## config.mk

```make
export PLATFORM = asap7
export DESIGN_NAME = lfsr_rc_reverse
export DESIGN_NICKNAME = d
export VERILOG_FILES = /design/src/rtl/lfsr_rc_reverse.sv
export SDC_FILE = /design/constraint.sdc
export NUM_CORES = 1
export LEC_CHECK = 0
export BUFFER_PORTS_ARGS = -buffer_cell BUFx2_ASAP7_75t_R
export CAP_MARGIN = 15
export CORE_ASPECT_RATIO = 2
export CORE_MARGIN = 1
export CORE_UTILIZATION = 51
export CORNER = BC
export DETAILED_ROUTE_END_ITERATION = 6
export GPL_TIMING_DRIVEN = 0
export HOLD_SLACK_MARGIN = 6.0
export PLACE_DENSITY = 0.77
export SKIP_CTS_REPAIR_TIMING = 1
export SLEW_MARGIN = 20
export SYNTH_ARGS = -nofsm -noshare
export SYNTH_HDL_FRONTEND = slang
export SYNTH_SLANG_ARGS = --single-unit
```

## constraint.sdc

```tcl
# times in ps, capacitances in fF
create_clock -name clk -period 170 [get_ports clk]
set_input_delay 25.5 -clock clk [delete_from_list [all_inputs] [get_ports clk]]
set_output_delay 25.5 -clock clk [all_outputs]
set_load 10 [all_outputs]
```

## src/rtl/lfsr_rc_reverse.sv

```systemverilog
// lfsr_rc_reverse: seeks the 6-bit XNOR LFSR forward to c_ROUNDS, then streams
// c_ROUNDS..c_1 backward over a valid/ready interface for the inverse rounds.
module lfsr_rc_reverse #(
    parameter int ROUNDS = 48
) (
    input  logic       clk,
    input  logic       rst,
    input  logic       start,
    output logic       busy,
    output logic [5:0] rc_out,
    output logic       rc_valid,
    input  logic       rc_ready,
    output logic [5:0] rc_idx,
    output logic       rc_last,
    output logic       done
);
    typedef enum logic [1:0] {IDLE, SEEK, EMIT, DONE} state_t;

    localparam logic [5:0] LAST_CNT  = 6'(ROUNDS - 1);
    localparam logic [5:0] FIRST_IDX = 6'(ROUNDS);

    state_t     r_state, w_state_nx;
    logic [5:0] r_s, w_s_nx;
    logic [5:0] r_cnt, w_cnt_nx;
    logic [5:0] r_idx, w_idx_nx;

    function automatic logic [5:0] fwd(input logic [5:0] x);
        return {x[4:0], ~(x[5] ^ x[4])};
    endfunction

    function automatic logic [5:0] inv(input logic [5:0] x);
        return {~(x[0] ^ x[5]), x[5:1]};
    endfunction

    always_ff @(posedge clk) begin
        if (!rst) begin
            r_state <= IDLE;
            r_s     <= '0;
            r_cnt   <= '0;
            r_idx   <= '0;
        end else begin
            r_state <= w_state_nx;
            r_s     <= w_s_nx;
            r_cnt   <= w_cnt_nx;
            r_idx   <= w_idx_nx;
        end
    end

    always_comb begin
        w_state_nx = r_state;
        w_s_nx     = r_s;
        w_cnt_nx   = r_cnt;
        w_idx_nx   = r_idx;
        case (r_state)
            IDLE: if (start) begin
                w_state_nx = SEEK;
                w_s_nx     = '0;
                w_cnt_nx   = '0;
            end
            SEEK: begin
                w_s_nx   = fwd(r_s);
                w_cnt_nx = r_cnt + 6'd1;
                if (r_cnt == LAST_CNT) begin
                    w_state_nx = EMIT;
                    w_idx_nx   = FIRST_IDX;
                end
            end
            EMIT: if (rc_ready) begin
                if (r_idx == 6'd1) begin
                    w_state_nx = DONE;
                    w_idx_nx   = '0;
                end else begin
                    w_s_nx   = inv(r_s);
                    w_idx_nx = r_idx - 6'd1;
                end
            end
            default: w_state_nx = IDLE;
        endcase
    end

    // Outputs decode registered state only; rc_ready never reaches them.
    assign busy     = (r_state == SEEK) || (r_state == EMIT);
    assign rc_valid = r_state == EMIT;
    assign rc_out   = rc_valid ? r_s : 6'd0;
    assign rc_idx   = rc_valid ? r_idx : 6'd0;
    assign rc_last  = rc_valid && (r_idx == 6'd1);
    assign done     = r_state == DONE;
endmodule

```

==> results.yml, run 1 <==
timing:
  worst_hold_slack_ps: 18.2
  fmax_ghz: 5.26
  hold_violations: 0
  max_slew_margin_pct: 84.4
  fin_skew_ps: 2.67
  maxSlewViolCount: 0
  tightestPinTransition_ps: 50.1
  min_period_over_period_pct: 112
  rsz0062_at_grt: "true"
  min_period_ps: 190
  setup_viol: 20
  fin_ws_ps: -20.2
layout:
  final_util_pct: 76.3
  stdcell_count: 247
  final_layout_size_suffix_gt1_share_pct: 55.6
  multi_input_area_um2: 10.9
  nets: 192
  n_antenna_cell: 0
  seq_area_um2: 5.90
  syn_to_final_growth_pct: 42.2
  fillers: 164
routing:
  drc_errors: 0
  postRouteAntennaNets: 0
  viasPerCell: 6.29
  top_layer_used: "M5"
  avgRoutedWirePerCell_um: 1.74
  dr_total_vias: 1554
  drtIter0Drc: 40
  drt_wl_total_um: 431
  first_pass_iters: 4
  wl_m3_um: 260
  m4_length_um: 33
  m2_length_um: 121
logic_synthesis:
  yosysWarnings: 1
  yosys.area_share.simple_pct: 26.5
  synth-xor-area-share_pct: 1.80
  syn-cell-area_um2: 17.8
  synth_fa_ha_area_share_pct: 0
  ys_seq_area_share_pct: 32.7
  syn_avg_cell_area_um2: 0.126
  synth_compound_area_share_pct: 31.5
  syn-num-nets: 146
  syn-instance-count: 142
  synth-seq-cells: 20
  synth_comb_area_leader: "compound AO/OA/AOI/OAI gates"
  synth_cell_types: 30
pwr:
  sw_frac_of_total_pct: 27.4
  power.density_mw_per_mm2: 13500
  switchingPower_mw: 0.0938
  power.internal_mw: 0.249
  comb_power_share_pct: 16.6
  p_leak_nw: 19.4
  seqPwrFrac_pct: 55.0
  clkPwrFrac_pct: 28.5
  power.total_mw: 0.342
  ir_worst_vdd_mv: 4.44
job:
  drv_cap: 0
global_route:
  grt_pass1_wl_um: 634
  grt_max_degree: 12
  grt_pass1_vias: 1454
  groute.usage.overall_pct: 7.86
  grt_overflow_total: 0
floorplanning:
  start_util_pct: 53.7
  fp.dieArea_um2: 64.1
  core_um2: 33.2
  ioPinCount: 20
  die_y_um: 10.4
  fp.dieW_um: 6.18
  num_rows: 30
min_path:
  hp-class: "input port to flop"
critical_path:
  worstSetupStartpointType: "flop"
  path_max_fanout: 10
  cp.arrival_ps: 165
  r2r_setup_slack_ps: -4
  worstSetupPathType: "flop to output pin"
  crit_path_end_kind: "output pin"
  critPathRequiredTime_ps: 145
clock_tree:
  htreeDepth: 1
  path_clk_slew_ps: 27
  ctsLongestPathBuffers: 2
  clockRootBuffer: "BUFx2"
  cts_tree: "built"
  insertion_delay_ps: 36
  clock_sinks: 20
  cts_made_buffers: 3
placement:
  place_ws_ps: -7.60
  place_hpwl_um: 296
  dp_cells: 221
  port_buffers: 19
  place_congestion: 0.494
status:
  outcome: "finished with violations"
  violations: "negative setup slack"
[cells in the final DEF (no fill, tap or decap), types with 2 or more instances in the layout]
cell type / instances
BUFx6f: 23
BUFx3: 18
DFFHQNx1: 15
INVx1: 14
AND3x1: 13
OA21x2: 10
BUFx2: 9
OA211x2: 9
NOR2x1: 8
AO21x1: 8
AND2x2: 6
OA22x2: 5
AOI211x1: 5
DFFHQNx2: 5
AND4x2: 4
NAND2x1: 4
NAND2x2: 3
OR3x1: 3
OAI21x1: 3
AO32x1: 3
NOR2x2: 2
OR4x1: 2
AO221x1: 2
[state kept, by name, summed over array words and instances, names as in the netlist]
register  flops
r_s           6
r_state       2
r_cnt         6
r_idx         6
[logic make-up after synthesis]
kind of cell | count (synthesis)
compound gates | 47
flops | 20
simple gates | 49
xor+xnor | 2
buf+inv | 24
[power groups by stage]
stage / Clock (mW) / Combinational (mW) / Sequential [mW]
final: 0.0976 / 0.0567 / 0.188
after global routing: 0.101 / 0.0585 / 0.189
after CTS: 0.0971 / 0.0439 / 0.187
after detailed placement: 0 / 0.0436 / 0.194
after global placement: 0 / 0.0429 / 0.194
after floorplan: 0 / 0.0361 / 0.193
[routing by layer]
| layer | up-vias | track usage, % |
|---|---|---|
| M7 | - | 0 |
| M6 | 0 | 0 |
| M5 | 0 | 2.68 |
| M4 | 18 | 2.03 |
| M3 | 94 | 18.8 |
| M2 | 837 | 13.8 |
| M1 | 605 | - |
[worst paths after layout]
path                                  from       end  cells after the start
worst min-delay path                   rst  r_idx[3]                      3
worst max register to register  r_state[0]    r_s[0]                      6
worst min register to register      r_s[0]    r_s[1]                      2
worst max-delay path            r_state[0]      busy                      5
[critical path: stages, from the launching register on]
cell      delay [ps]
DFFHQNx2          57
INVx2             12
BUFx6f            17
NAND2x2           12
NAND2x2           10
BUFx6f            16
[synthesized netlist by cell type]
library cell / instances / area [µm²]
AND2x2: 6 / 0.525
AND3x1: 13 / 1.14
AND4x1: 2 / 0.204
AND4x2: 3 / 0.350
AND5x1: 1 / 0.117
AND5x2: 1 / 0.292
AO21x1: 8 / 0.700
AO221x1: 2 / 0.292
AO32x1: 3 / 0.350
AO32x2: 1 / 0.131
AOI211x1: 5 / 0.875
AOI21x1: 1 / 0.117
BUFx2: 3 / 0.219
BUFx3: 4 / 0.350
DFFHQNx1: 20 / 5.83
INVx1: 15 / 0.656
INVx2: 1 / 0.0583
INVx3: 1 / 0.0729
NAND2x1: 6 / 0.525
NAND2x2: 1 / 0.146
NOR2x1: 10 / 0.875
OA211x2: 9 / 1.05
OA21x2: 10 / 1.02
OA22x2: 5 / 0.729
OAI21x1: 3 / 0.350
OR2x2: 1 / 0.0875
OR3x1: 3 / 0.262
OR4x1: 2 / 0.204
XNOR2x2: 1 / 0.160
XOR2x2: 1 / 0.160
[per-stage QoR]
stage	setup TNS, ps	area (µm²)
finish	-216	25.4
global route	-283	25.4
CTS	-532	21.4
detailed placement	-55.8	21.0
global placement	-53.2	21.0
floorplan	-7.20	17.9
[area by class of cell]
type                            count  share of cell area [%]
Multi-Input combinational cell     98                    43.0
Clock buffer                        4                    1.32
Tap cell                           60                    6.90
Inverter                           17                    3.33
Sequential cell                    20                    23.3
Buffer                              7                    3.22
Timing Repair Buffer               41                    19.0
Power figures use the tool's default switching activity.
==> run 2: changes to the inputs <==
CELL_PAD_IN_SITES_DETAIL_PLACEMENT = 1   (was not set)
CELL_PAD_IN_SITES_GLOBAL_PLACEMENT = 1   (was not set)
CORE_UTILIZATION = 40   (was 51)
PLACE_DENSITY = not set   (was 0.77)
PLACE_DENSITY_LB_ADDON = 0.1   (was not set)
RECOVER_POWER = 50   (was not set)
clock period = 165 ps   (was 170 ps; I/O delays follow)
==> run 2 against run 1 <==
Compared with the run above: setup slack got worse by 8.1 ps; critical endpoint is now rc_last; critical path depth down 2; clock-buffer cell count unchanged; worst hold slack hardly changed; largest power group unchanged; die area grew 20%; the flow still finishes with violations (negative setup slack); non-clock buffer count rose by 2; clock skew rose by 0.15 ps; utilization fell by 16 points; total power increased by 0.40%; first-iteration DRC count rose by 2.5%; global-route usage is 1.1 points lower.
==> results.yml, run 2 (synthesis gave the netlist of run 1 again) <==
status:
  violations: "negative setup slack"
  outcome: "finished with violations"
layout:
  n_antenna_cell: 0
  stdcell_count: 257
  reg.largest.list: "r_cnt x6, r_idx x6, r_s x6"
  layout_common_cells: "23 x BUFx6f, 22 x BUFx3, 15 x DFFHQNx1, 14 x INVx1, 13 x AND3x1"
  syn_to_final_growth_pct: 44.4
  nets: 194
  fillers: 330
  final_util_pct: 60.4
  final_layout_size_suffix_gt1_share_pct: 58.2
  final_common_cell: "BUFx6f"
routing:
  postRouteAntennaNets: 0
  wl_m3_um: 259
  viasPerCell: 6.02
  dr_total_vias: 1548
  first_pass_iters: 2
  m4_length_um: 23
  avgRoutedWirePerCell_um: 1.79
  m2_length_um: 167
  drtIter0Drc: 41
  drc_errors: 0
  drt_wl_total_um: 461
pwr:
  sw_frac_of_total_pct: 27.7
  ir_worst_vdd_mv: 4.43
  power.total_mw: 0.344
  p_leak_nw: 19.3
  comb_power_share_pct: 16.7
  clkPwrFrac_pct: 26.8
  seqPwrFrac_pct: 56.5
  power.internal_mw: 0.249
  switchingPower_mw: 0.0953
  power.density_mw_per_mm2: 13300
critical_path:
  crit_path_end_kind: "output pin"
  worstSetupStartpointType: "flop"
  critPathRequiredTime_ps: 140
  cpMaxStageDelayCell: "DFFHQNx2"
  path_cells: "AND5x2 > AND4x2 > BUFx6f"
  crit_path_max_incr_delay_ps: 53
  cp.arrival_ps: 169
  worstSetupPathType: "flop to output pin"
  path_max_fanout: 6
timing:
  setup_viol: 23
  maxSlewViolCount: 0
  rsz0062_at_grt: "true"
  min_period_over_period_pct: 117
  fin_skew_ps: 2.83
  min_period_ps: 193
  fmax_ghz: 5.17
  tightestPinTransition_ps: 49.1
  fin_ws_ps: -28.3
  setup-tns-final_ps: -252
  hold_violations: 0
  max_slew_margin_pct: 84.7
clock_tree:
  cts_tree: "built"
  cts_made_buffers: 3
  insertion_delay_ps: 35
  htreeDepth: 1
  path_clk_slew_ps: 27
  clockRootBuffer: "BUFx2"
  clock_sinks: 20
  ctsLongestPathBuffers: 2
floorplanning:
  die_y_um: 11.4
  ioPinCount: 20
  core_um2: 42.6
  fp.dieW_um: 6.72
  start_util_pct: 41.9
  fp.dieArea_um2: 77.0
  num_rows: 34
global_route:
  grt_max_degree: 12
  grt_pass1_vias: 1417
  use_m3_pct: 15.5
  grt_overflow_total: 0
  grt_use_m2_pct: 12.9
  grt_pass1_wl_um: 661
  gr-max-usage-layer: "M3"
  gr-usage-m4_pct: 1.82
  groute.usage.overall_pct: 6.78
placement:
  place_congestion: 0.499
  place_ws_ps: -12.9
  dp_cells: 229
  port_buffers: 19
  place_hpwl_um: 324
min_path:
  hp-class: "input port to flop"
job:
  drv_cap: 0
## run 2: changes by cell type in the layout (fill, tap and decap cells not counted), sizes merged
cell	before	now
BUF	52	54
## run 2: final cells by class
cell class,count,area [µm²],area share (%)
multi-input cells,98,11.1,43.2
flip-flops and latches,20,5.90,22.9
repair buffers,43,4.77,18.5
well taps,68,1.98,7.70
plain buffers,7,0.875,3.40
inverters,17,0.802,3.11
clock buffers,4,0.292,1.13
## run 2: critical path, delay by kind of cell (launching register included)
kind                   cells  cell delay (ps)
and+or+nand+nor            2               60
buffers and inverters      1               18
DFF                        1               53
## run 2: power groups by stage
stage | sequential (mW) | clock, mW | combinational (mW)
after floorplan | 0.199 | 0 | 0.0372
after global placement | 0.200 | 0 | 0.0449
after detailed placement | 0.200 | 0 | 0.0455
after CTS | 0.193 | 0.0922 | 0.0457
after global routing | 0.195 | 0.0982 | 0.0596
final | 0.194 | 0.0922 | 0.0574
## run 2: per-stage QoR
step / hold slack (ps) / area [µm²]
finish: 18.3 / 25.8
global route: 17.8 / 25.8
CTS: 18.0 / 21.5
detailed placement: 55.5 / 21.3
global placement: 54.4 / 21.3
floorplan: 35.3 / 17.9
## run 2: final timing paths
path         startpoint        to  slack (ps)  depth (start not counted)
min reg2reg    r_idx[5]  r_idx[5]          56                          1
max            r_idx[2]   rc_last         -28                          3
max reg2reg    r_idx[0]  r_idx[5]          -4                          5
min                 rst  r_idx[3]          18                          3
## run 2: layer usage
metal  share of wire [%]  vias to the layer above
M1                     -                      609
M2                    36                      863
M3                    56                       65
M4                   5.0                       11
M5                   2.4                        0
M6                     0                        0
M7                     0                        -
==> run 3: changes to the inputs <==
PLACE_DENSITY = 0.82   (was not set)
PLACE_DENSITY_LB_ADDON = not set   (was 0.1)
==> run 3 against run 2 <==
Compared with the run above: the flow still finishes with violations (negative setup slack); sequential share of layout area fell by 0.37 points; die area did not move; final cell count rose by 1.2%; critical path depth rose by 2; via count rose by 1.4%; sequential power barely moved; wire length rose by 11%.
==> results.yml, run 3 (synthesis gave the netlist of run 1 again) <==
critical_path:
  cp.arrival_ps: 168
  worstSetupStartpointType: "flop"
  critPathRequiredTime_ps: 140
  worstSetupPathType: "flop to output pin"
  r2r_setup_slack_ps: -16
  crit_path_end_kind: "output pin"
  ff2ff_path_depth: 7
  timing.rr.end: "r_s[0]"
  endpoint: "rc_out[1]"
  r2r-start: "r_state[1]"
  startpoint: "r_state[1]"
  path_max_fanout: 6
routing:
  wl_m3_um: 300
  postRouteAntennaNets: 0
  avgRoutedWirePerCell_um: 1.96
  m2_length_um: 170
  drc_errors: 0
  top_layer_used: "M5"
  dr_total_vias: 1569
  m4_length_um: 33
  drt_wl_total_um: 510
  drtIter0Drc: 55
  first_pass_iters: 3
  viasPerCell: 6.03
min_path:
  hp-class: "input port to flop"
layout:
  nets: 197
  layout_common_cells: "26 x BUFx6f, 22 x BUFx3, 15 x DFFHQNx1, 14 x INVx1, 13 x AND3x1"
  final_layout_size_suffix_gt1_share_pct: 58.3
  syn_to_final_growth_pct: 46.7
  stdcell_count: 260
  n_antenna_cell: 0
  fillers: 328
  reg.largest.list: "r_cnt x6, r_idx x6, r_s x6"
  final_common_cell: "BUFx6f"
timing:
  maxSlewViolCount: 0
  min_period_over_period_pct: 117
  max_slew_margin_pct: 84.1
  worst_hold_slack_ps: 18.7
  fin_skew_ps: 2.48
  tightestPinTransition_ps: 51.0
  hold_violations: 0
  min_period_ps: 193
  fin_ws_ps: -28.2
  rsz0062_at_grt: "true"
  fmax_ghz: 5.18
  setup-tns-final_ps: -471
  setup_viol: 33
global_route:
  groute.usage.overall_pct: 6.88
  grt_overflow_total: 0
  grt_pass1_wl_um: 678
  grt_pass1_vias: 1443
  grt_max_degree: 12
pwr:
  ir_worst_vdd_mv: 4.44
  power.density_mw_per_mm2: 13600
  p_leak_nw: 20.1
floorplanning:
  start_util_pct: 41.9
  fp.dieW_um: 6.72
  ioPinCount: 20
  fp.dieArea_um2: 77.0
  num_rows: 34
  core_um2: 42.6
  die_y_um: 11.4
clock_tree:
  cts_tree: "built"
  ctsLongestPathBuffers: 2
  cts_made_buffers: 3
  path_clk_slew_ps: 28
  htreeDepth: 1
  insertion_delay_ps: 37
  clock_sinks: 20
  clockRootBuffer: "BUFx2"
status:
  outcome: "finished with violations"
  violations: "negative setup slack"
placement:
  place_congestion: 0.486
  dp_cells: 229
  place_hpwl_um: 329
  port_buffers: 19
  place_ws_ps: -12.5
job:
  drv_cap: 0
==> run 3: cell count changes in the layout (fill, tap and decap cells not counted), sizes merged <==
| cell | before | now |
|---|---|---|
| BUF | 54 | 57 |
==> run 3: metal layers <==
layer / vias up / GRT usage [%]
M1: 615 / -
M2: 879 / 13.2
M3: 68 / 15.9
M4: 7 / 1.76
M5: 0 / 1.89
M6: 0 / 0
M7: - / 0
==> run 3: cell type report <==
| class | instances | area [µm²] | share of cell area, % |
|---|---|---|---|
| well taps | 68 | 1.98 | 7.57 |
| flip-flops and latches | 20 | 5.90 | 22.6 |
| multi-input cells | 98 | 11.1 | 42.3 |
| inverters | 17 | 0.802 | 3.06 |
| plain buffers | 7 | 0.816 | 3.12 |
| repair buffers | 46 | 5.26 | 20.1 |
| clock buffers | 4 | 0.335 | 1.28 |
==> run 3: per-stage QoR <==
stage / power (mW) / utilization, % / cell area (µm²)
finish: 0.356 / 61.4 / 26.2
detailed placement: 0.245 / 49.9 / 21.3
global placement: 0.244 / 49.9 / 21.3
CTS: 0.340 / 50.6 / 21.6
floorplan: 0.237 / - / 17.9
global route: 0.364 / 61.4 / 26.2
==> run 3: power breakdown <==
part | switching, mW | internal (mW)
Combinational | 0.0295 | 0.0292
Clock | 0.0641 | 0.0394
Sequential | 0.00676 | 0.187
Total | 0.100 | 0.256
==> run 3: worst max-delay path: stages (launching register included) <==
cell,delay (ps)
DFFHQNx1,49
INVx3,14
NAND2x2,17
BUFx6f,20
NOR2x1,11
BUFx6f,19
==> run 3: how the worst min path moves through the flow <==
| stage | from | cells after the start | end | slack [ps] |
|---|---|---|---|---|
| 2_1_floorplan | rst | 2 | r_idx[3] | 35 |
| 3_3_place_gp | r_idx[5] | 1 | r_idx[5] | 53 |
| 3_5_place_dp | r_idx[5] | 1 | r_idx[5] | 55 |
| 4_1_cts | rst | 3 | r_idx[3] | 18 |
| 5_1_grt | rst | 3 | r_idx[3] | 18 |
| 6_report | rst | 3 | r_idx[3] | 19 |
